The PDK used here is ASAP7 with modified .lib files: the timing, capacitance and power values were changed, while the .lef, .gds and wire RC files are unchanged. All results below are for the modified .lib, and differ from what the original PDK gives.

### src/rtl/latch_bank_pkg.sv
// Shared types for the latch bank write controller: FSM state encoding and requester ids.
package latch_bank_pkg;

    typedef enum logic [2:0] {
        IDLE,
        SETUP,
        GATE,
        HOLD,
        ACK
    } state_t;

    localparam logic REQ0 = 1'b0;
    localparam logic REQ1 = 1'b1;

    function automatic logic other_req(input logic id);
        return ~id;
    endfunction

endpackage

### src/rtl/latch_bank_ctrl_if.sv
// Requester handshakes and latch-bank drive bus for latch_bank_ctrl.
// LATCH_BANK_ADDR_CHECK_EN adds the addr_err / err_sticky status outputs.
interface latch_bank_ctrl_if #(
    parameter int WIDTH  = 8,
    parameter int DEPTH  = 4,
    parameter int ADDR_W = 2
);
    logic              req0, req1;
    logic [ADDR_W-1:0] addr0, addr1;
    logic [WIDTH-1:0]  data0, data1;
    logic              ack0, ack1;
    logic [DEPTH-1:0]  latch_en;
    logic [WIDTH-1:0]  latch_d;
    logic              busy;
    logic              grant_id;
`ifdef LATCH_BANK_ADDR_CHECK_EN
    logic              addr_err;
    logic              err_sticky;
`endif

    modport master (
        output req0, addr0, data0, req1, addr1, data1,
        input  ack0, ack1, latch_en, latch_d, busy, grant_id
`ifdef LATCH_BANK_ADDR_CHECK_EN
        , input addr_err, err_sticky
`endif
    );

    modport slave (
        input  req0, addr0, data0, req1, addr1, data1,
        output ack0, ack1, latch_en, latch_d, busy, grant_id
`ifdef LATCH_BANK_ADDR_CHECK_EN
        , output addr_err, err_sticky
`endif
    );
endinterface

### src/rtl/rr_arb2.sv
// Two-input round-robin arbiter; combinational, pointer names the favoured requester on a tie.
module rr_arb2 (
    input  logic req0,
    input  logic req1,
    input  logic ptr,
    output logic gnt_vld,
    output logic gnt_id
);
    assign gnt_vld = req0 | req1;
    assign gnt_id  = (req0 & req1) ? ptr : req1;
endmodule

### src/rtl/latch_bank_ctrl.sv
// Write controller for a bank of level-sensitive latches: data set up, one gate pulse, data held.
// LATCH_BANK_ADDR_CHECK_EN adds out-of-range address reporting (addr_err, err_sticky).
module latch_bank_ctrl
    import latch_bank_pkg::*;
#(
    parameter int WIDTH  = 8,
    parameter int DEPTH  = 4,
    parameter int ADDR_W = 2
) (
    input logic              clk,
    input logic              rst_n,
    latch_bank_ctrl_if.slave bus
);
    state_t            state;
    logic              ptr;
    logic [ADDR_W-1:0] addr_q;
    logic [DEPTH-1:0]  en_dec;
    logic              gnt_vld, gnt_id;

    rr_arb2 u_arb (
        .req0    (bus.req0),
        .req1    (bus.req1),
        .ptr     (ptr),
        .gnt_vld (gnt_vld),
        .gnt_id  (gnt_id)
    );

    // Addresses past DEPTH decode to no bit, so the gate pulse is suppressed for free.
    always_comb begin
        en_dec = '0;
        for (int i = 0; i < DEPTH; i++)
            if (addr_q == ADDR_W'(i)) en_dec[i] = 1'b1;
    end

`ifdef LATCH_BANK_ADDR_CHECK_EN
    logic in_range;
    assign in_range = |en_dec;
`endif

    always_ff @(posedge clk or negedge rst_n) begin
        if (!rst_n) begin
            state        <= IDLE;
            ptr          <= REQ0;
            addr_q       <= '0;
            bus.latch_en <= '0;
            bus.latch_d  <= '0;
            bus.ack0     <= 1'b0;
            bus.ack1     <= 1'b0;
            bus.busy     <= 1'b0;
            bus.grant_id <= REQ0;
`ifdef LATCH_BANK_ADDR_CHECK_EN
            bus.addr_err   <= 1'b0;
            bus.err_sticky <= 1'b0;
`endif
        end else begin
            bus.ack0 <= 1'b0;
            bus.ack1 <= 1'b0;
`ifdef LATCH_BANK_ADDR_CHECK_EN
            bus.addr_err <= 1'b0;
`endif
            case (state)
                IDLE: if (gnt_vld) begin
                    state        <= SETUP;
                    bus.busy     <= 1'b1;
                    bus.grant_id <= gnt_id;
                    addr_q       <= (gnt_id == REQ1) ? bus.addr1 : bus.addr0;
                    bus.latch_d  <= (gnt_id == REQ1) ? bus.data1 : bus.data0;
                end
                SETUP: begin
                    state        <= GATE;
                    bus.latch_en <= en_dec;
                end
                GATE: begin
                    state        <= HOLD;
                    bus.latch_en <= '0;
                end
                HOLD: begin
                    state    <= ACK;
                    bus.ack0 <= (bus.grant_id == REQ0);
                    bus.ack1 <= (bus.grant_id == REQ1);
`ifdef LATCH_BANK_ADDR_CHECK_EN
                    bus.addr_err   <= ~in_range;
                    bus.err_sticky <= bus.err_sticky | ~in_range;
`endif
                end
                ACK: begin
                    state    <= IDLE;
                    bus.busy <= 1'b0;
                    ptr      <= other_req(bus.grant_id);
                end
                default: state <= IDLE;
            endcase
        end
    end
endmodule

### src/flat_wrapper.sv
// flat-port wrapper written by rule: the top's interface ports become plain ports
module latch_bank_ctrl_flat import latch_bank_pkg::*;
#(
    parameter int WIDTH  = 8,
    parameter int DEPTH  = 4,
    parameter int ADDR_W = 2
)
  (clk, rst_n, bus_req0, bus_addr0, bus_data0, bus_req1, bus_addr1, bus_data1, bus_ack0, bus_ack1, bus_latch_en, bus_latch_d, bus_busy, bus_grant_id);
  latch_bank_ctrl_if #(.WIDTH(WIDTH), .DEPTH(DEPTH), .ADDR_W(ADDR_W)) bus_i ();
  input logic clk;
  input logic rst_n;
  input wire logic [$bits(bus_i.req0)-1:0] bus_req0;
  input wire logic [$bits(bus_i.addr0)-1:0] bus_addr0;
  input wire logic [$bits(bus_i.data0)-1:0] bus_data0;
  input wire logic [$bits(bus_i.req1)-1:0] bus_req1;
  input wire logic [$bits(bus_i.addr1)-1:0] bus_addr1;
  input wire logic [$bits(bus_i.data1)-1:0] bus_data1;
  output wire logic [$bits(bus_i.ack0)-1:0] bus_ack0;
  output wire logic [$bits(bus_i.ack1)-1:0] bus_ack1;
  output wire logic [$bits(bus_i.latch_en)-1:0] bus_latch_en;
  output wire logic [$bits(bus_i.latch_d)-1:0] bus_latch_d;
  output wire logic [$bits(bus_i.busy)-1:0] bus_busy;
  output wire logic [$bits(bus_i.grant_id)-1:0] bus_grant_id;
  assign bus_i.req0 = bus_req0;
  assign bus_i.addr0 = bus_addr0;
  assign bus_i.data0 = bus_data0;
  assign bus_i.req1 = bus_req1;
  assign bus_i.addr1 = bus_addr1;
  assign bus_i.data1 = bus_data1;
  assign bus_ack0 = bus_i.ack0;
  assign bus_ack1 = bus_i.ack1;
  assign bus_latch_en = bus_i.latch_en;
  assign bus_latch_d = bus_i.latch_d;
  assign bus_busy = bus_i.busy;
  assign bus_grant_id = bus_i.grant_id;
  latch_bank_ctrl #(.WIDTH(WIDTH), .DEPTH(DEPTH), .ADDR_W(ADDR_W)) u_core (.clk(clk), .rst_n(rst_n), .bus(bus_i));
endmodule
### config.mk
export PLATFORM = asap7
export DESIGN_NAME = latch_bank_ctrl_flat
export DESIGN_NICKNAME = d
export VERILOG_FILES = /design/src/rtl/latch_bank_pkg.sv /design/src/rtl/latch_bank_ctrl_if.sv /design/src/rtl/rr_arb2.sv /design/src/rtl/latch_bank_ctrl.sv /design/src/flat_wrapper.sv
export SDC_FILE = /design/constraint.sdc
export NUM_CORES = 1
export LEC_CHECK = 0
export ABC_AREA = 1
export BUFFER_PORTS_ARGS = -buffer_cell BUFx2_ASAP7_75t_R
export CAP_MARGIN = 20
export CORE_MARGIN = 1
export CORE_UTILIZATION = 50
export CORNER = TC
export CTS_BUF_LIST = BUFx4_ASAP7_75t_R BUFx8_ASAP7_75t_R BUFx16f_ASAP7_75t_R
export CTS_CLUSTER_SIZE = 20
export DETAILED_ROUTE_END_ITERATION = 8
export GPL_TIMING_DRIVEN = 0
export PLACE_DENSITY = 0.84
export SLEW_MARGIN = 5
export SYNTH_ARGS = -nofsm -noshare
export SYNTH_HDL_FRONTEND = slang
export SYNTH_HIERARCHICAL = 1
export SYNTH_MINIMUM_KEEP_SIZE = 0
export SYNTH_SLANG_ARGS = --single-unit
export TC_NLDM_LIB_FILES = /design/modified/asap7sc7p5t_AO_RVT_TT_nldm_211120.lib /design/modified/asap7sc7p5t_INVBUF_RVT_TT_nldm_220122.lib /design/modified/asap7sc7p5t_OA_RVT_TT_nldm_211120.lib /design/modified/asap7sc7p5t_SIMPLE_RVT_TT_nldm_211120.lib /design/modified/asap7sc7p5t_SEQ_RVT_TT_nldm_220123.lib
### constraint.sdc
# times in ps, capacitances in fF
create_clock -name clk -period 490 [get_ports clk]
set_input_delay 24.5 -clock clk [delete_from_list [all_inputs] [get_ports clk]]
set_output_delay 24.5 -clock clk [all_outputs]
set_load 3 [all_outputs]
### asap7_excerpts/config.mk
# Some lines of asap7/config.mk
# A value set with ?= is a default, which the design's own settings replace.
export DONT_USE_CELLS          = *x1p*_ASAP7* *xp*_ASAP7*
export DONT_USE_CELLS          += SDF* ICG*
export IO_PLACER_H             ?= M4
export IO_PLACER_V             ?= M5
export MIN_ROUTING_LAYER       ?= M2
export MIN_CLK_ROUTING_LAYER   ?= M4
export MAX_ROUTING_LAYER       ?= M7
### asap7_excerpts/tech.lef
# Some lines of asap7/lef/asap7_tech_1x_201209.lef
LAYER M2
  TYPE ROUTING ;
  DIRECTION HORIZONTAL ;
  WIDTH 0.018 ;
  PITCH 0.045 0.036 ;
END M2
LAYER M3
  TYPE ROUTING ;
  DIRECTION VERTICAL ;
  PITCH 0.036 ;
  WIDTH 0.018 ;
END M3
LAYER M4
  TYPE ROUTING ;
  DIRECTION HORIZONTAL ;
  PITCH 0.048 ;
  WIDTH 0.024 ;
END M4
LAYER M5
  TYPE ROUTING ;
  DIRECTION VERTICAL ;
  PITCH 0.048 ;
  WIDTH 0.024 ;
END M5
LAYER M6
  TYPE ROUTING ;
  DIRECTION HORIZONTAL ;
  PITCH 0.064 ;
  WIDTH 0.032 ;
END M6
LAYER M7
  TYPE ROUTING ;
  DIRECTION VERTICAL ;
  PITCH 0.064 ;
  WIDTH 0.032 ;
  TYPE ROUTING ;
  DIRECTION VERTICAL ;
END M7
# Some lines of asap7/lef/asap7sc7p5t_28_R_1x_220121a.lef
SITE asap7sc7p5t
  CLASS CORE ;
  SIZE 0.054 BY 0.270 ;
END asap7sc7p5t
### asap7_excerpts/setRC.tcl
# Some lines of asap7/setRC.tcl
# kohm/um and fF/um, for estimates until the routed wires are extracted.
set_layer_rc -layer M2 -resistance 4.62311E-02 -capacitance 1.84542E-01
set_layer_rc -layer M3 -resistance 3.63251E-02 -capacitance 1.53955E-01
set_layer_rc -layer M4 -resistance 2.03083E-02 -capacitance 1.89434E-01
set_layer_rc -layer M5 -resistance 1.93005E-02 -capacitance 1.71593E-01
set_layer_rc -layer M6 -resistance 1.18619E-02 -capacitance 1.76146E-01
set_layer_rc -layer M7 -resistance 1.25311E-02 -capacitance 1.47030E-01
set_wire_rc -signal -resistance 3.23151E-02 -capacitance 1.73323E-01
set_wire_rc -clock -resistance 5.13971E-02 -capacitance 1.44549E-01
### asap7_excerpts/modified/cells.lib
/* modified .lib: these are not the original PDK's values */
/* An excerpt, not the whole library; the values are the modified ones that the flow read. It holds,
   for a selection of cell families, the type with the most total area after synthesis of run 1. It
   also covers part of the worst setup path after synthesis of run 1. Some of that path's arcs have
   their delay table, with only the index points near the path's slews and loads. The other tables
   are samples, cut to their first index points. Units and nominal conditions, the same in each
   file, are given once. Everything else is left out. */
/* /design/modified/asap7sc7p5t_AO_RVT_TT_nldm_211120.lib (modified) */
library (asap7sc7p5t_AO_RVT_TT_nldm_211120) {
  delay_model : table_lookup;
  capacitive_load_unit (1,ff);
  leakage_power_unit : "1pW";
  time_unit : "1ps";
  voltage_unit : "1V";
  input_threshold_pct_fall : 50;
  input_threshold_pct_rise : 50;
  nom_voltage : 0.7;
  output_threshold_pct_fall : 50;
  output_threshold_pct_rise : 50;
  slew_lower_threshold_pct_fall : 10;
  slew_lower_threshold_pct_rise : 10;
  slew_upper_threshold_pct_fall : 90;
  slew_upper_threshold_pct_rise : 90;
  lu_table_template (delay_template_7x7_x1) {
    variable_1 : input_net_transition;
    variable_2 : total_output_net_capacitance;
  }
  power_lut_template (power_template_7x7_x1) {
    variable_1 : input_transition_time;
    variable_2 : total_output_net_capacitance;
  }
  cell (AOI21x1_ASAP7_75t_R) {
    area : 0.11664;
    leakage_power () {
      value : 79.9842;
    }
    pin (Y) {
      direction : output;
      function : "(!A1 * !B) + (!A2 * !B)";
      max_capacitance : 23.04;
      timing () {
        related_pin : "A2";
        timing_sense : negative_unate;
        timing_type : combinational;
        cell_rise (delay_template_7x7_x1) {
          index_1 ("5, 10, 20");
          index_2 ("1.44, 2.88");
          values ( \
            "15.8298, 22.6078", \
            "17.5313, 24.317", \
            "20.7753, 27.6088" \
          );
        }
      }
      internal_power () {
        related_pin : "B";
        when : "(!A1 * !A2)";
        rise_power (power_template_7x7_x1) {
          index_1 ("5, 10, 20");
          index_2 ("0.36, 0.72, 1.44");
          values ( \
            "0.202926, 0.206083, 0.209936", \
            "0.19833, 0.202257, 0.20581", \
            "0.19812, 0.198071, 0.199304" \
          );
        }
      }
    }
    pin (A1) {
      direction : input;
      capacitance : 0.789889;
      rise_capacitance : 0.780169;
      fall_capacitance : 0.789889;
    }
    pin (A2) {
      direction : input;
      capacitance : 0.683935;
      rise_capacitance : 0.683935;
      fall_capacitance : 0.68335;
    }
    pin (B) {
      direction : input;
      capacitance : 0.805403;
      rise_capacitance : 0.805403;
      fall_capacitance : 0.804004;
    }
  }
}
/* /design/modified/asap7sc7p5t_INVBUF_RVT_TT_nldm_220122.lib (modified) */
library (asap7sc7p5t_INVBUF_RVT_TT_nldm_211120) {
  lu_table_template (delay_template_7x7_x1) {
    variable_1 : input_net_transition;
    variable_2 : total_output_net_capacitance;
  }
  cell (BUFx2_ASAP7_75t_R) {
    area : 0.0729;
    pin (Y) {
      direction : output;
      function : "A";
      max_capacitance : 92.16;
      timing () {
        related_pin : "A";
        timing_sense : positive_unate;
        timing_type : combinational;
        cell_rise (delay_template_7x7_x1) {
          index_1 ("20, 40");
          index_2 ("5.76, 11.52, 23.04");
          values ( \
            "52.0329, 71.0158, 108.763", \
            "61.2528, 80.3169, 117.967" \
          );
        }
      }
    }
    pin (A) {
      direction : input;
      capacitance : 0.373995;
      rise_capacitance : 0.373995;
      fall_capacitance : 0.373961;
    }
  }
  cell (BUFx6f_ASAP7_75t_R) {
    area : 0.1458;
    leakage_power () {
      value : 286.49;
    }
    pin (Y) {
      direction : output;
      function : "A";
      max_capacitance : 184.32;
    }
    pin (A) {
      direction : input;
      capacitance : 0.842009;
      rise_capacitance : 0.841183;
      fall_capacitance : 0.842009;
    }
  }
  cell (INVx1_ASAP7_75t_R) {
    area : 0.04374;
    leakage_power () {
      value : 31.7185;
    }
    pin (Y) {
      direction : output;
      function : "!A";
      max_capacitance : 46.08;
      timing () {
        related_pin : "A";
        timing_sense : negative_unate;
        timing_type : combinational;
        cell_fall (delay_template_7x7_x1) {
          index_1 ("10, 20, 40");
          index_2 ("0.72, 1.44");
          values ( \
            "10.1041, 13.3091", \
            "13.239, 17.5203", \
            "17.3824, 23.3476" \
          );
        }
      }
    }
    pin (A) {
      direction : input;
      capacitance : 0.564134;
      rise_capacitance : 0.564134;
      fall_capacitance : 0.563879;
    }
  }
}
/* /design/modified/asap7sc7p5t_OA_RVT_TT_nldm_211120.lib (modified) */
library (asap7sc7p5t_OA_RVT_TT_nldm_211120) {
  lu_table_template (delay_template_7x7_x1) {
    variable_1 : input_net_transition;
    variable_2 : total_output_net_capacitance;
  }
  cell (OA21x2_ASAP7_75t_R) {
    area : 0.10206;
    leakage_power () {
      value : 94.2457;
    }
    pin (Y) {
      direction : output;
      function : "(A1 * B) + (A2 * B)";
      max_capacitance : 92.16;
      timing () {
        related_pin : "A1";
        timing_sense : positive_unate;
        timing_type : combinational;
        cell_rise (delay_template_7x7_x1) {
          index_1 ("5, 10, 20");
          index_2 ("1.44, 2.88, 5.76");
          values ( \
            "34.0765, 40.0346, 50.3757", \
            "36.5336, 42.4876, 52.8159", \
            "41.8815, 47.7451, 58.0916" \
          );
        }
      }
    }
    pin (A1) {
      direction : input;
      capacitance : 0.460388;
      rise_capacitance : 0.45413;
      fall_capacitance : 0.460388;
    }
    pin (A2) {
      direction : input;
      capacitance : 0.48546;
      rise_capacitance : 0.484657;
      fall_capacitance : 0.48546;
    }
    pin (B) {
      direction : input;
      capacitance : 0.475303;
      rise_capacitance : 0.475303;
      fall_capacitance : 0.469042;
    }
  }
}
/* /design/modified/asap7sc7p5t_SIMPLE_RVT_TT_nldm_211120.lib (modified) */
library (asap7sc7p5t_SIMPLE_RVT_TT_nldm_211120) {
  lu_table_template (delay_template_7x7_x1) {
    variable_1 : input_net_transition;
    variable_2 : total_output_net_capacitance;
  }
  power_lut_template (power_template_7x7_x1) {
    variable_1 : input_transition_time;
    variable_2 : total_output_net_capacitance;
  }
  cell (AND3x1_ASAP7_75t_R) {
    area : 0.08748;
    leakage_power () {
      value : 67.5092;
    }
    pin (Y) {
      direction : output;
      function : "(A * B * C)";
      max_capacitance : 46.08;
      timing () {
        related_pin : "A";
        timing_sense : positive_unate;
        timing_type : combinational;
        cell_rise (delay_template_7x7_x1) {
          index_1 ("5, 10");
          index_2 ("0.72, 1.44, 2.88");
          values ( \
            "38.1116, 44.6929, 55.9483", \
            "40.3663, 47.0299, 58.156" \
          );
        }
      }
    }
    pin (A) {
      direction : input;
      capacitance : 0.583857;
      rise_capacitance : 0.583211;
      fall_capacitance : 0.583857;
    }
    pin (B) {
      direction : input;
      capacitance : 0.547485;
      rise_capacitance : 0.547485;
      fall_capacitance : 0.53569;
    }
    pin (C) {
      direction : input;
      capacitance : 0.546767;
      rise_capacitance : 0.546767;
      fall_capacitance : 0.533884;
    }
  }
  cell (NAND2x1_ASAP7_75t_R) {
    area : 0.08748;
    leakage_power () {
      value : 41.9683;
    }
    pin (Y) {
      direction : output;
      function : "(!A) + (!B)";
      max_capacitance : 46.08;
      timing () {
        related_pin : "A";
        timing_sense : negative_unate;
        timing_type : combinational;
        cell_rise (delay_template_7x7_x1) {
          index_1 ("5, 10, 20");
          index_2 ("0.72, 1.44, 2.88");
          values ( \
            "13.2827, 17.0769, 24.4772", \
            "15.4784, 19.3971, 26.7727", \
            "20.1609, 24.0058, 31.4728" \
          );
        }
      }
    }
    pin (A) {
      direction : input;
      capacitance : 0.861459;
      rise_capacitance : 0.861459;
      fall_capacitance : 0.829955;
    }
    pin (B) {
      direction : input;
      capacitance : 0.861588;
      rise_capacitance : 0.860293;
      fall_capacitance : 0.861588;
    }
  }
  cell (NOR2x1_ASAP7_75t_R) {
    area : 0.08748;
    leakage_power () {
      value : 64.8296;
    }
    pin (Y) {
      direction : output;
      function : "(!A * !B)";
      max_capacitance : 46.08;
      timing () {
        related_pin : "A";
        timing_sense : negative_unate;
        timing_type : combinational;
        cell_fall (delay_template_7x7_x1) {
          index_1 ("10, 20, 40, 80");
          index_2 ("0.72, 1.44");
          values ( \
            "10.3746, 12.8198", \
            "13.5244, 16.2625", \
            "17.9281, 21.77", \
            "24.2415, 29.1144" \
          );
        }
      }
      internal_power () {
        related_pin : "B";
        rise_power (power_template_7x7_x1) {
          index_1 ("5, 10, 20");
          index_2 ("0.72, 1.44, 2.88");
          values ( \
            "0.28054, 0.286038, 0.289988", \
            "0.271645, 0.280105, 0.282452", \
            "0.265539, 0.270046, 0.275055" \
          );
        }
      }
    }
    pin (A) {
      direction : input;
      capacitance : 0.761034;
      rise_capacitance : 0.732445;
      fall_capacitance : 0.761034;
    }
    pin (B) {
      direction : input;
      capacitance : 0.773057;
      rise_capacitance : 0.773057;
      fall_capacitance : 0.77118;
    }
  }
  cell (TIEHIx1_ASAP7_75t_R) {
    area : 0.04374;
    leakage_power () {
      value : 0.613783;
    }
    pin (H) {
      direction : output;
      function : "1";
    }
  }
}
/* /design/modified/asap7sc7p5t_SEQ_RVT_TT_nldm_220123.lib (modified) */
library (asap7sc7p5t_SEQ_RVT_TT_nldm_220123) {
  lu_table_template (delay_template_7x7) {
    variable_1 : input_net_transition;
    variable_2 : total_output_net_capacitance;
  }
  power_lut_template (passive_power_template_7x1) {
    variable_1 : input_transition_time;
  }
  cell (DFFASRHQNx1_ASAP7_75t_R) {
    area : 0.37908;
    leakage_power () {
      value : 181.79;
    }
    pin (QN) {
      direction : output;
      function : "IQN";
      max_capacitance : 46.08;
      timing () {
        related_pin : "CLK";
        timing_sense : non_unate;
        timing_type : rising_edge;
        cell_fall (delay_template_7x7) {
          index_1 ("5, 10");
          index_2 ("0.72, 1.44, 2.88");
          values ( \
            "83.1829, 92.4315, 106.874", \
            "85.9042, 95.1741, 109.623" \
          );
        }
      }
    }
    pin (CLK) {
      direction : input;
      capacitance : 0.393464;
      rise_capacitance : 0.393464;
      fall_capacitance : 0.391932;
      internal_power () {
        when : "(!D * !RESETN * !SETN * !QN)";
        rise_power (passive_power_template_7x1) {
          index_1 ("5, 10");
          values ( \
            "0.368479, 0.364469" \
          );
        }
      }
    }
    pin (D) {
      direction : input;
      capacitance : 0.477427;
      rise_capacitance : 0.477427;
      fall_capacitance : 0.474942;
    }
    pin (RESETN) {
      direction : input;
      capacitance : 0.628821;
      rise_capacitance : 0.628821;
      fall_capacitance : 0.626725;
    }
    pin (SETN) {
      direction : input;
      capacitance : 0.917532;
      rise_capacitance : 0.915654;
      fall_capacitance : 0.917532;
    }
    ff (IQN,IQNN) {
      clear : "!SETN";
      clocked_on : "CLK";
      next_state : "!D";
      preset : "!RESETN";
    }
  }
}
Results with the modified .lib:
# == Word level (Yosys, flattened, before mapping) ==
# Cells that the tools add are included.
# classes
add_sub_neg,0
multipliers,0
n_div,0
n_lt_le_gt_ge,0
eq_ne,8
n_shift,0
muxes,14
n_bitwise,3
n_reduce_logical,6
# op_table
operator,n
$pmux W3 S4,1
$mux W1,8
$mux W8,1
$pmux W4 S2,1
$eq A3 B2 Y1 const B,2
$eq A2 B2 Y1 const B,2
$reduce_and A2 Y1,2
$reduce_bool A2 Y1,2
$eq A3 B1 Y1 const B,1
$eq A3 B3 Y1 const B,1
$logic_not A3 Y1,1
$mux W3,1
$eq A2 B1 Y1 const B,1
$logic_not A2 Y1,1
$mux W2,1
$ne A2 B1 Y1 const B,1
$pmux W1 S2,1
$and A1 B1 Y1,1
$not A1 Y1,1
$or A1 B1 Y1,1
# totals
reg_bits,22
latch_bits,0
ram_bits,0
mem_bits_ro,0
input_bits,24
output_inout_bits,16
wordCells,40
memories,0

# == Depth between registers and ports, before layout ==
# Gate-level depths: netlist of run 1.
# depth
ltp_word,3
ltp_mapped,8
ltp_nobuf,7

# == Hierarchy ==
# Netlist of run 1, hierarchy kept.
# modules_own_cells
module,instances,cells_each,area_each_um2,seq_area_each_um2
latch_bank_ctrl,1,142,18.808,8.340
rr_arb2,1,5,0.350,0.000

# == Worst setup path before layout of run 1 ==
# Ideal clock, no wire load.
# synth_path
path_type,reg-to-reg
start,register u_core.ptr
end,"register, netlist name u_core/bus.latch_d[0]"
arrival_ps,263.2
t_required_ps,445.1
path_slack_ps,181.9
path_stages_with_launch,9
n_path_buf,1
path_cell_list,DFFASRHQNx1 > INVx1 > INVx1 > AOI21x1 > BUFx2 > NOR2x1 > AOI21x1 > NOR2x1 > AOI21x1
# synth_via
elab_chain_len,2
# synth_rtl
element,line_no,rtl
start: declaration,latch_bank_ctrl.sv:15,logic ptr;
start signal: assignment,latch_bank_ctrl.sv:89,ptr <= other_req(bus.grant_id);
$mux W1,rr_arb2.sv:10,assign gnt_id = (req0 & req1) ? ptr : req1;
named net u_core.gnt_id,latch_bank_ctrl.sv:18,"logic gnt_vld, gnt_id;"
$mux W8,latch_bank_ctrl.sv:67,bus.latch_d <= (gnt_id == REQ1) ? bus.data1 : bus.data0;
# The timed path passes the listed nets, and every way through them passes these cells.
# A chain may end at the register's enable or synchronous reset.

# == Worst setup path in the final report of run 1 ==
# layout_path
start,register u_core.ptr
end,"register, netlist name u_core/bus.latch_d[1]"
# layout_via
elab_chain_len,2
# layout_rtl
element,line_no
$mux W1,rr_arb2.sv:10
named net u_core.gnt_id,latch_bank_ctrl.sv:18
$mux W8,latch_bank_ctrl.sv:67
# The timed path passes the listed nets, and every way through them passes these cells.

# == The excerpt's cells in the synthesized netlist of run 1 ==
# synth_cells_by_type
lib_cell,n,area_um2
DFFASRHQNx1,22,8.340
AOI21x1,26,3.033
NOR2x1,32,2.799
INVx1,38,1.662
NAND2x1,7,0.612
BUFx6f,2,0.292
BUFx2,3,0.219
AND3x1,2,0.175
OA21x2,1,0.102
TIEHIx1,1,0.044
other types (10),13,1.881
all cells,147,19.158

# == Worst setup path after synthesis of run 1, arc by arc ==
# Ideal clock, no wire load.
# synth_path_start
path_type,reg-to-reg
launch_clock_arrival_ps,0.0
# synth_path_arcs
lib_cell,pins,edge_in_out,in_slew_ps,fanout,load_fF,cell_delay_ps
DFFASRHQNx1,CLK->QN,rise->fall,0.0,2,1.03,84.5
INVx1,A->Y,fall->rise,38.2,1,0.56,18.7
INVx1,A->Y,rise->fall,20.6,1,0.68,13.1
AOI21x1,A2->Y,fall->rise,13.5,3,1.48,18.9
BUFx2,A->Y,rise->rise,24.9,10,7.41,59.8
NOR2x1,A->Y,rise->fall,59.7,1,0.80,21.5
AOI21x1,B->Y,fall->rise,21.4,1,0.73,18.4
NOR2x1,A->Y,rise->fall,20.6,1,0.80,14.0
AOI21x1,B->Y,fall->rise,13.6,1,0.48,14.3
# synth_capture
arrival_ps,263.2
t_required_ps,445.1
path_slack_ps,181.9

Results with the modified .lib:
==> results of run 1 <==
-- per-layer routing --
layer	up-vias	share of wire (%)	track usage, %
M1	621	-	-
M2	773	34	14.0
M3	63	52	15.7
M4	17	9.8	3.44
M5	0	3.5	2.26
M6	0	0	0
M7	-	0	0
-- registers in the layout, summed over array words and instances (netlist names) --
signal / flops
u_core/bus.grant_id: 1
u_core/bus.latch_d: 8
u_core/bus.latch_en: 4
u_core/state: 3
u_core/bus.busy: 1
u_core/bus.ack1: 1
u_core/ptr: 1
u_core/addr_q: 2
u_core/bus.ack0: 1
-- cell usage after synthesis (all sizes together) --
library cell	n	area, um^2
DFFASRHQN	22	8.34
AND3	2	0.175
INV	40	1.79
OA21	1	0.102
NOR3	4	0.773
AND2	1	0.0875
BUF	7	0.875
AO21	1	0.0875
AOI21	26	3.03
NOR2	32	2.80
NAND2	9	0.904
AOI22	1	0.146
TIEHI	1	0.0437
-- repair_timing --
action	4_1_cts	5_1_grt
setup endpoints to repair	0	0
endpoints found under the hold margin	32	0
resized for setup	0	0
hold buffers	44	0
-- stage by stage --
step	setup WS (ps)	instance area (um^2)	cells
floorplan	182	20.1	168
global placement	162	24.2	251
detailed placement	163	24.2	251
CTS	104	27.8	299
global route	78.8	27.8	299
finish	95.9	27.8	299
-- final cells by class --
cell class	instances	share of cell area [%]
plain buffers	7	3.15
flip-flops and latches	22	30.0
clock buffers	3	1.10
inverters	40	6.45
multi-input cells	77	29.2
well taps	44	4.62
tie cells	22	3.46
repair buffers	83	21.8
clock inverters	1	0.262
-- how the worst max path moves through the flow --
stage               cells past startpoint        from  slack, ps                     to
finish                                 10  u_core/ptr         96  u_core/bus.latch_d[1]
global route                           10  u_core/ptr         79  u_core/bus.latch_d[1]
floorplan                               8  u_core/ptr        182  u_core/bus.latch_d[0]
global placement                        8  u_core/ptr        162  u_core/bus.latch_d[7]
CTS                                    10  u_core/ptr        104  u_core/bus.latch_d[1]
detailed placement                      8  u_core/ptr        163  u_core/bus.latch_d[7]
-- cell families after synthesis --
| group | count (synthesis) |
|---|---|
| AND/OR/NAND/NOR | 48 |
| buffers and inverters | 47 |
| AO/OA/AOI/OAI | 29 |
| flip-flops | 22 |
| other | 1 |
-- report_power, final --
| part | internal [W] | leakage, nW | switching (W) |
|---|---|---|---|
| clock | 0.0000102 | 0.298 | 0.0000151 |
| combinational | 0.0000727 | 9.99 | 0.0000913 |
| sequential | 0.000121 | 2.46 | 0.0000172 |
-- worst max-delay path, delay by kind of cell, from the launching register on --
family / cells / cell delay [ps]
AOI/OAI and AO/OA: 3 / 57
buffers and inverters: 5 / 167
DFF: 1 / 104
and+or+nand+nor: 2 / 38
-- cell usage in the layout, fill, tap and decap left out, types with 3 or more instances in the layout --
cell type	instances
BUFx2	86
INVx1	38
NOR2x1	32
AOI21x1	26
DFFASRHQNx1	22
TIEHIx1	22
NAND2x1	7
BUFx4	4
NOR3x1	3
==> summary.txt, run 1 <==
Clock network
  – Cts bufs inserted: 3
  – Clock Tree Buf Depth: 2
  – Post-CTS Setup Inserts: 0
  – H-tree depth: 1
  – CTS root buf: BUFx4
  – Clock slew at reported path FFs: approximately 37 ps
  – Worst skew pair latency: 88 ps
  – CTS tree: done
  – Clock sinks: 22

Placement
  – Port-buffer cells: 39
  – Gpl congestion: between 0.5 and 0.6
  – HPWL after DPL: approximately 240 um

Routing
  – DR pass1 iterations: 2
  – Antenna-violating nets left: 0
  – WL M2: approximately 130 um
  – Post-Route WL: 368 um
  – Vias/cell: between 4 and 5
  – Residual DRC: 0
  – DRT iter0 DRCs: 29
  – Wire length on M3: 191 um
  – Routed wl M4: around 36 um
  – Total via count in the routed design: between 1000 and 1500
  – Wire per inst: ~1.2 um

Setup path
  – RR Endpoint: u_core/bus.latch_d[1]
  – Critical path fanouts, max: 10
  – Crit. End Element: flop
  – Worst r2r src: u_core/ptr
  – Reg-to-reg slack, setup: 96 ps
  – CP peak stage delay: approximately 100 ps
  – Kind of critical path: reg2reg
  – Startpoint type of the worst setup path: flop
  – CP required: between 500 and 600 ps
  – Critical path's slowest cell: DFFASRHQNx1
  – Worst path cell trace: INVx1, INVx1, AOI21x1, BUFx2, NOR2x1, AOI21x1, BUFx2, NOR2x1, BUFx2, AOI21x1
  – R2R depth: 10
  – Arrival @ worst endpoint: ~460 ps

Timing
  – Clk_skew: ~3.3 ps
  – Max Freq: between 2 and 3 GHz
  – Max Slew Vio Count: 0
  – Worst slew pin tran: ~140 ps
  – Min Hold Slack: between 5 and 6 ps
  – Period minus WS final: roughly 390 ps
  – Period utilisation layout: 80.4%
  – Final Hold Viols: 0
  – Max-Slew Margin vs Limit: slightly below 60%
  – RSZ-0062 raised after global routing: no
  – Count of final setup violators: 0
  – Setup TNS: 0 ps

Logic synthesis
  – Post-synthesis adder-cell area fraction: 0%
  – Main combinational cell family by area after synthesis: simple AND/OR/NAND/NOR gates
  – Xor and xnor area share after synthesis: 0%
  – Mapped Area: ~19 um^2
  – Synth cell types: 20
  – Syn Inst Count: 147
  – #FFs+latches synth: 22
  – Synthesis Warnings: 34
  – Mean Syn Cell Area: 0.130 um^2
  – Sequential area share after synthesis: 43.5%
  – Simple-gate share of the synthesized area: between 20 and 25%
  – Complex-gate fraction of the synthesized area: 17.6%

Worst hold path
  – Hold EP: u_core/state[0]
  – Hold path depth: 5
  – Hold path start: bus_req1
  – HP Class: in2reg

Finish
  – Ant. Diodes: 0
  – Area growth, synth to finish: 45.1%
  – Multi-input gate area: slightly above 8 um^2
  – Share of cells above drive strength 1: 39.6%
  – Fillcell total: about 200
  – Fin util: between 70% and 80%
  – Storage cell area: between 8 and 9 um^2
  – Nets: between 200 and 300

Power and ir drop
  – Max IR drop VDD: 3.82 mV
  – P per Cell Area: approximately 12000 nW/um^2
  – Total power: around 0.00033 W
  – Leak: 12.7 nW

Die
  – Die area: approximately 67 um^2
  – Initial Utilization: 52.4%
  – Die height: just over 8 um
  – Ports: 40
  – Die Wd: between 8 and 9 um
  – Core area: 36.6 um^2
  – Row count: 22

Global route
  – Largest net degree at the start of global routing: 23
  – Global-route wire length before repair: roughly 630 um
  – Vias in the first global route: approximately 1500
  – GRT Overall Usage: ~7.2%
  – Grt ovf: 0

Job
  – Max-cap violations: 0

Status
  – Status: complete, no violations
Power figures use the tool's default switching activity.
==> run 2, diff against run 1 <==
--- a/config.mk
+++ b/config.mk
@@ -5,11 +5,11 @@
 export SDC_FILE = /design/constraint.sdc
 export NUM_CORES = 1
 export LEC_CHECK = 0
-export ABC_AREA = 1
+export ABC_AREA = 0
 export BUFFER_PORTS_ARGS = -buffer_cell BUFx2_ASAP7_75t_R
 export CAP_MARGIN = 20
 export CORE_MARGIN = 1
-export CORE_UTILIZATION = 50
+export CORE_UTILIZATION = 47
 export CORNER = TC
 export CTS_BUF_LIST = BUFx4_ASAP7_75t_R BUFx8_ASAP7_75t_R BUFx16f_ASAP7_75t_R
 export CTS_CLUSTER_SIZE = 20
==> constraint.sdc (replaced) <==
# times in ps, capacitances in fF
create_clock -name clk -period 350 [get_ports clk]
set_input_delay 17.5 -clock clk [delete_from_list [all_inputs] [get_ports clk]]
set_output_delay 17.5 -clock clk [all_outputs]
set_load 3 [all_outputs]
Results with the modified .lib:
==> summary.txt, run 2 <==
Finish
  – Non-Filler Instances: 264 (-12%)
  – Area growth, synth to finish: 44.3%
  – Share of cells above drive strength 1: 46.8% (+7.2 points)
  – Top flop regs: u_core/bus.latch_d (8), u_core/bus.latch_en (4), u_core/state (3)
  – Fillcell total: 182 (-6.7%)
  – Max reg flops: 8 (unchanged)
  – Commonest non-fill, non-tap cell in the layout: BUFx2
  – Nets: 245 (-13%)
  – Most frequent cells in the layout: BUFx2 (73), INVx1 (35), DFFASRHQNx1 (22), TIEHIx1 (22), NAND2x1 (12)
  – Ant. Diodes: 0 (unchanged)
  – Most flops, register: u_core/bus.latch_d

Logic synthesis
  – Area fraction of the dominant cell type after synthesis: 47.9% (+4.4 points)
  – Synth cell types: 19 (-5.0%)
  – Sequential area share after synthesis: 47.9% (+4.4 points)
  – Simple-gate share of the synthesized area: 12.1% (-13 points)
  – Post-synthesis adder-cell area fraction: 0% (unchanged)
  – Main combinational cell family by area after synthesis: compound AO/OA/AOI/OAI gates
  – Mean Syn Cell Area: 0.134 um^2 (+2.8%)
  – Commonest cells in the synthesized netlist: INVx1 (35), DFFASRHQNx1 (22), BUFx2 (12), NAND2x1 (12)
  – Complex-gate fraction of the synthesized area: 22.5% (+4.9 points)
  – Synthesis Warnings: 34 (unchanged)
  – Top cells by area, synth: DFFASRHQNx1 (48%), INVx1 (8.8%), AOI21x1 (7.4%)
  – Most frequent cell after synthesis: INVx1
  – Area leader, netlist: DFFASRHQNx1
  – #FFs+latches synth: 22 (unchanged)
  – Mapped Area: 17.4 um^2 (-9.1%)
  – Syn Inst Count: 130 (-12%)
  – Ys flop type: DFFASRHQNx1
  – Ys async rst share: 100% (unchanged)
  – Xor and xnor area share after synthesis: 0.921% (+0.92 points)

Clock network
  – Cts bufs inserted: 3 (unchanged)
  – Clock Tree Buf Depth: 2 (unchanged)
  – Clock slew at reported path FFs: 37 ps (about the same)
  – CTS tree: done
  – Worst skew pair latency: 88 ps (about the same)
  – H-tree depth: 1 (unchanged)
  – CTS root buf: BUFx4
  – Clock sinks: 22 (unchanged)

Timing
  – Count of final setup violators: 0 (unchanged)
  – Setup TNS: 0 ps (unchanged)
  – Min Hold Slack: 10.9 ps (+4.89 ps)
  – Max-Slew Margin vs Limit: 58.4% (+0.75 points)
  – Clk_skew: 4.59 ps (+1.25 ps)
  – Period minus WS final: 349 ps (-45.4 ps)
  – Period utilisation layout: 99.6% (+19 points)
  – Final Hold Viols: 0 (unchanged)
  – RSZ-0062 raised after global routing: yes
  – Max Slew Vio Count: 0 (unchanged)
  – Max Freq: 2.87 GHz (+13%)
  – Worst slew pin tran: 133 ps (-2.40 ps)

Power and ir drop
  – Reg power frac: 42.6% (+0.5 points)
  – Total power: 0.000430 W (+31%)
  – Leak: 11.5 nW (-9.7%)
  – Switching Share: 32.5% (-5.3 points)
  – Combinational share of power: 47.9% (-2.2 points)
  – Internal power: 0.000290 W (+42%)
  – Clock power frac: 9.5% (+1.8 points)
  – Max IR drop VDD: 4.92 mV (+29%)
  – P per Cell Area: 17100 nW/um^2 (+45%)
  – P_sw: 0.000140 W (+13%)

Routing
  – DRT iter0 DRCs: 38 (+31%)
  – Total via count in the routed design: 1398 (-5.2%)
  – WL M2: 111 um (-12%)
  – Routed wl M4: 42 um (+17%)
  – Vias/cell: 5.30 (+7.4%)
  – Post-Route WL: 366 um (-0.54%)
  – Wire length on M3: 188 um (-1.6%)
  – Residual DRC: 0 (unchanged)
  – DR pass1 iterations: 4 (+2)
  – Antenna-violating nets left: 0 (unchanged)
  – Wire per inst: 1.39 um (+13%)

Setup path
  – WP buf/inv: 1 (-4)
  – Crit. End Element: flop
  – Kind of critical path: reg2reg
  – Crit path from: u_core/state[1]
  – Critical path fanouts, max: 5 (-5)
  – Critical path's slowest cell: DFFASRHQNx1
  – Worst path cell trace: BUFx6f, AND3x4, AND2x4, OA211x2, AOI21x1
  – Startpoint type of the worst setup path: flop
  – CP peak stage delay: 101 ps (-3 ps)
  – CP required: 410 ps (-141 ps)
  – Crit path max-delay family: flip-flops
  – Arrival @ worst endpoint: 408 ps (-47 ps)
  – Worst r2r src: u_core/state[1]

Worst hold path
  – Hold path start: bus_data0[0]
  – HP Class: in2reg

Die
  – Ports: 40 (unchanged)
  – Die Wd: 8.09 um (-1.3%)
  – Initial Utilization: 48.5% (-3.9 points)
  – Die height: 8.09 um (-1.3%)
  – Row count: 22 (unchanged)
  – Die area: 65.4 um^2 (-2.5%)
  – Core area: 35.9 um^2 (-1.8%)

Global route
  – Grt ovf: 0 (unchanged)
  – Largest net degree at the start of global routing: 23 (unchanged)
  – GRT Overall Usage: 7.47% (+0.22 points)
  – Vias in the first global route: 1387 (-6.1%)
  – Global-route wire length before repair: 612 um (-3.3%)

Status
  – Status: complete, no violations

Placement
  – Gpl congestion: 0.500 (-1.0%)
  – Placed Cells: 234 (-6.8%)
  – Port-buffer cells: 39 (unchanged)
  – HPWL after DPL: 264 um (+7.6%)

Job
  – Max-cap violations: 0 (unchanged)
[run 2: worst paths after layout]
path                                         end  cells past startpoint  slack [ps]
min in group asynchronous        u_core/state[0]                      4          15
max in group asynchronous  u_core/bus.latch_d[0]                      4         299
min                        u_core/bus.latch_d[0]                      5          11
min reg2reg                u_core/bus.latch_d[2]                      1          86
max                        u_core/bus.latch_d[5]                      5           1
max reg2reg                u_core/bus.latch_d[5]                      5           1
[run 2: area by class of cell]
class | instances | area, um^2 | share of cell area, %
flip-flops and latches | 22 | 8.34 | 33.2
clock buffers | 4 | 0.481 | 1.92
well taps | 44 | 1.28 | 5.11
tie cells | 22 | 0.962 | 3.83
multi-input cells | 58 | 6.33 | 25.2
repair buffers | 64 | 4.81 | 19.2
inverters | 35 | 1.53 | 6.09
plain buffers | 15 | 1.39 | 5.51
[run 2: cell families after synthesis]
| logic type | Yosys count |
|---|---|
| compound gates | 34 |
| other cells | 1 |
| flops | 22 |
| buf+inv | 50 |
| simple gates | 22 |
| xor+xnor | 1 |
[run 2: timing repair]
item | CTS | global route
gates resized for setup | 2 | 1
cloned | 1 | 0
setup buffers | 2 | 0
setup endpoints to repair | 10 | 10
hold buffers | 23 | 0
hold endpoints to repair | 32 | 0
[run 2: metal layers]
metal | global-route usage, % | share of wire (%) | vias to the layer above
M4 | 3.52 | 11 | 22
M3 | 15.8 | 51 | 93
M1 | - | - | 558
M6 | 0 | 0 | 0
M2 | 13.1 | 30 | 725
M5 | 4.23 | 6.3 | 0
M7 | 0 | 0 | -
[run 2: power groups by stage]
| stage | Clock (W) | Combinational (W) | Sequential [W] |
|---|---|---|---|
| 6_report | 0.0000407 | 0.000206 | 0.000183 |
| 5_1_grt | 0.0000428 | 0.000217 | 0.000185 |
| 4_1_cts | 0.0000413 | 0.000206 | 0.000183 |
| 3_5_place_dp | 0 | 0.000190 | 0.000187 |
| 3_3_place_gp | 0 | 0.000184 | 0.000186 |
| 2_1_floorplan | 0 | 0.000150 | 0.000184 |
[run 2: per-stage QoR]
stage                     instance area (um^2)  utilization, %  worst slack [ps]
final                                     25.1            69.9              1.26
after detailed placement                  22.5            62.5             -4.45
after CTS                                 25.1            69.8              2.37
after global routing                      25.1            69.9             -5.27
after global placement                    22.5            62.5             -4.06
after floorplan                           18.3               -              6.62
[run 2: worst min-delay path, delay by kind of cell]
| kind | cells | cell delay (ps) |
|---|---|---|
| compound gates | 2 | 49 |
| buf+inv | 3 | 63 |
==> run 3, diff against run 2 <==
--- a/config.mk
+++ b/config.mk
@@ -9,7 +9,7 @@
 export BUFFER_PORTS_ARGS = -buffer_cell BUFx2_ASAP7_75t_R
 export CAP_MARGIN = 20
 export CORE_MARGIN = 1
-export CORE_UTILIZATION = 47
+export CORE_UTILIZATION = 48
 export CORNER = TC
 export CTS_BUF_LIST = BUFx4_ASAP7_75t_R BUFx8_ASAP7_75t_R BUFx16f_ASAP7_75t_R
 export CTS_CLUSTER_SIZE = 20
@@ -19,7 +19,5 @@
 export SLEW_MARGIN = 5
 export SYNTH_ARGS = -nofsm -noshare
 export SYNTH_HDL_FRONTEND = slang
-export SYNTH_HIERARCHICAL = 1
-export SYNTH_MINIMUM_KEEP_SIZE = 0
 export SYNTH_SLANG_ARGS = --single-unit
 export TC_NLDM_LIB_FILES = /design/modified/asap7sc7p5t_AO_RVT_TT_nldm_211120.lib /design/modified/asap7sc7p5t_INVBUF_RVT_TT_nldm_220122.lib /design/modified/asap7sc7p5t_OA_RVT_TT_nldm_211120.lib /design/modified/asap7sc7p5t_SIMPLE_RVT_TT_nldm_211120.lib /design/modified/asap7sc7p5t_SEQ_RVT_TT_nldm_220123.lib
Results with the modified .lib:
==> summary.txt, run 3 <==
Logic synthesis
  – Synthesis Warnings: 1 (-97%)
  – Mean Syn Cell Area: 0.147 um^2 (+9.7%)
  – Commonest cells in the synthesized netlist: INVx1 (23), DFFASRHQNx1 (22), AND3x1 (12), OA21x2 (12), AO21x1 (11)
  – Area leader, netlist: DFFASRHQNx1
  – Ys async rst share: 100% (unchanged)
  – Area fraction of the dominant cell type after synthesis: 43.7% (-4.2 points)
  – #FFs+latches synth: 22 (unchanged)
  – Most frequent cell after synthesis: INVx1
  – Syn Inst Count: 130 (unchanged)
  – Synth cell types: 24 (+5)
  – Mapped Area: 19.1 um^2 (+9.7%)
  – Top cells by area, synth: DFFASRHQNx1 (44%), OA31x2 (11%), OA21x2 (6.4%)
  – Ys flop type: DFFASRHQNx1
  – Sequential area share after synthesis: 43.7% (-4.2 points)

Timing
  – Max Freq: 2.94 GHz (+2.4%)
  – Period minus WS final: 340 ps (-8.27 ps)
  – Max Slew Vio Count: 0 (unchanged)
  – Period utilisation layout: 97.3% (-2.4 points)
  – Clk_skew: 3.60 ps (-0.988 ps)
  – Max-Slew Margin vs Limit: 57.0% (-1.4 points)
  – RSZ-0062 raised after global routing: no
  – Min Hold Slack: 11.7 ps (+0.790 ps)
  – Final Hold Viols: 0 (unchanged)
  – Setup TNS: 0 ps (unchanged)
  – Count of final setup violators: 0 (unchanged)
  – Worst slew pin tran: 138 ps (+4.43 ps)

Clock network
  – Worst skew pair latency: 88 ps (about the same)
  – Cts bufs inserted: 3 (unchanged)
  – CTS root buf: BUFx4
  – Clock sinks: 22 (unchanged)
  – Clock Tree Buf Depth: 2 (unchanged)
  – CTS tree: done
  – Clock slew at reported path FFs: 37 ps (about the same)
  – H-tree depth: 1 (unchanged)

Setup path
  – Kind of critical path: reg2reg
  – CP required: 414 ps (+4 ps)
  – Arrival @ worst endpoint: 404 ps (-4 ps)
  – CP peak stage delay: 102 ps (about the same)
  – WP buf/inv: 2 (+1)
  – Worst path cell trace: BUFx6f, AND3x2, NAND2x1, BUFx6f, OA31x2
  – Most used cell, CP: BUFx6f
  – Crit path max-delay family: flip-flops
  – Crit. End Element: flop
  – Critical path fanouts, max: 10 (+5)
  – Startpoint type of the worst setup path: flop
  – Reg-to-reg slack, setup: 10 ps (+8 ps)
  – Critical path's slowest cell: DFFASRHQNx1

Routing
  – DRT iter0 DRCs: 14 (-63%)
  – Vias/cell: 5.66 (+7.0%)
  – Post-Route WL: 396 um (+8.2%)
  – Wire length on M3: 191 um (+1.6%)
  – Antenna-violating nets left: 0 (unchanged)
  – WL M2: 129 um (+16%)
  – Residual DRC: 0 (unchanged)
  – DR pass1 iterations: 3 (-1)
  – Wire per inst: 1.48 um (+6.6%)
  – Routed wl M4: 63 um (+50%)
  – Top routing layer used: M5
  – Total via count in the routed design: 1518 (+8.6%)

Finish
  – Commonest non-fill, non-tap cell in the layout: BUFx2
  – Nets: 247 (+0.82%)
  – Ant. Diodes: 0 (unchanged)
  – Design area: 26.9 um^2 (+7.2%)
  – Multi-input gate area: 8.54 um^2 (+35%)
  – Most frequent cells in the layout: BUFx2 (68), INVx1 (23), DFFASRHQNx1 (22), TIEHIx1 (22)
  – Fillcell total: 183 (+0.55%)
  – Storage cell area: 8.34 um^2 (unchanged)
  – Top flop regs: u_core.bus.latch_d (8), u_core.bus.latch_en (4), u_core.state (3)
  – Area growth, synth to finish: 41.0%
  – Share of cells above drive strength 1: 51.8% (+5.0 points)
  – Max reg flops: 8 (unchanged)
  – Most flops, register: u_core.bus.latch_d

Global route
  – Vias in the first global route: 1442 (+4.0%)
  – Largest net degree at the start of global routing: 23 (unchanged)
  – Global-route wire length before repair: 628 um (+2.6%)
  – Grt ovf: 0 (unchanged)
  – GRT Overall Usage: 7.33% (-0.14 points)

Die
  – Die area: 69.0 um^2 (+5.6%)
  – Die height: 8.31 um (+2.7%)
  – Ports: 40 (unchanged)
  – Core area: 38.9 um^2 (+8.3%)
  – Initial Utilization: 49.1% (+0.64 points)
  – Die Wd: 8.31 um (+2.7%)
  – Row count: 23 (+4.5%)

Placement
  – Dpl cell area: 24.2 um^2 (+7.7%)
  – Port-buffer cells: 39 (unchanged)
  – Gpl congestion: 0.502 (+0.40%)
  – HPWL after DPL: 270 um (+2.3%)

Status
  – Status: complete, no violations

Power and ir drop
  – Total power: 0.000471 W (+9.7%)
  – Max IR drop VDD: 5.12 mV (+4.1%)
  – Leak: 12.0 nW (+4.6%)
  – P per Cell Area: 17500 nW/um^2 (+2.3%)

Job
  – Max-cap violations: 0 (unchanged)

Worst hold path
  – HP Class: in2async
## run 3: cell count changes in the layout (fill, tap and decap cells not counted), moves of 3 or more
cell | previous run | this run
AO22x1 | 4 | 0
AO21x1 | 3 | 11
NAND2x1 | 12 | 3
INVx1 | 35 | 23
OAI21x1 | 0 | 3
OA211x2 | 11 | 1
OA21x2 | 1 | 12
OA31x2 | 0 | 10
AOI21x1 | 11 | 1
BUFx6f | 6 | 9
AND3x1 | 3 | 12
BUFx2 | 73 | 68
## run 3: routing by layer
layer  global-route usage, %  up-vias
M1                         -      597
M2                      13.6      797
M3                      15.2      106
M4                      4.82       18
M5                      2.37        0
M6                         0        0
M7                         0        -
## run 3: power by group
group          leakage, nW  internal [W]  switching [W]
clock network        0.298     0.0000143      0.0000212
registers             2.41      0.000166      0.0000162
logic                 9.33      0.000132       0.000121
## run 3: stage by stage
stage / util [%] / worst slack (ps) / std cells
6_report: 69.2 / 9.53 / 268
5_1_grt: 69.2 / 1.58 / 268
4_1_cts: 68.1 / 4.71 / 265
3_5_place_dp: 62.2 / 1.73 / 236
3_3_place_gp: 62.2 / 6.97 / 236
2_1_floorplan: - / 25.5 / 151
## run 3: what timing repair did
action | 4_1_cts | 5_1_grt
setup endpoints to repair | 1 | 8
hold buffers | 24 | 0
resized for setup | 0 | 1
endpoints found under the hold margin | 32 | 0
setup buffers | 1 | 3
## run 3: kinds of logic (layout without fill, tap and decap cells)
logic type / Yosys count / count (layout) / share of synthesized area, %
compound gates: 44 / 44 / 30.2
flops: 22 / 22 / 43.7
simple gates: 28 / 28 / 13.7
xor+xnor: 1 / 1 / 0.840
other cells: 1 / 22 / 0.229
buf+inv: 34 / 105 / 11.4
## run 3: area by class of cell
cell class | instances | share of cell area (%)
Buffer | 11 | 4.39
Clock buffer | 3 | 1.14
Clock inverter | 1 | 0.271
Inverter | 23 | 3.74
Multi-Input combinational cell | 73 | 31.7
Sequential cell | 22 | 31.0
Tap cell | 46 | 4.98
Tie cell | 22 | 3.57
Timing Repair Buffer | 67 | 19.2
## run 3: final timing paths
path                            cells past startpoint                endpoint                    from
worst min register to register                      1  u_core.bus.latch_en[1]  u_core.bus.latch_en[1]
max in group asynchronous                           4              u_core.ptr                   rst_n
worst max register to register                      5   u_core.bus.latch_d[5]         u_core.state[1]
min in group clk                                    4   u_core.bus.latch_d[7]            bus_data0[7]
worst min-delay path                                4         u_core.bus.ack1                   rst_n
worst max-delay path                                5   u_core.bus.latch_d[5]         u_core.state[1]
## run 3: tightest hold or removal path, cell delays in order
cell   delay (ps)
BUFx2          21
BUFx2          28
BUFx2          28
BUFx2          76
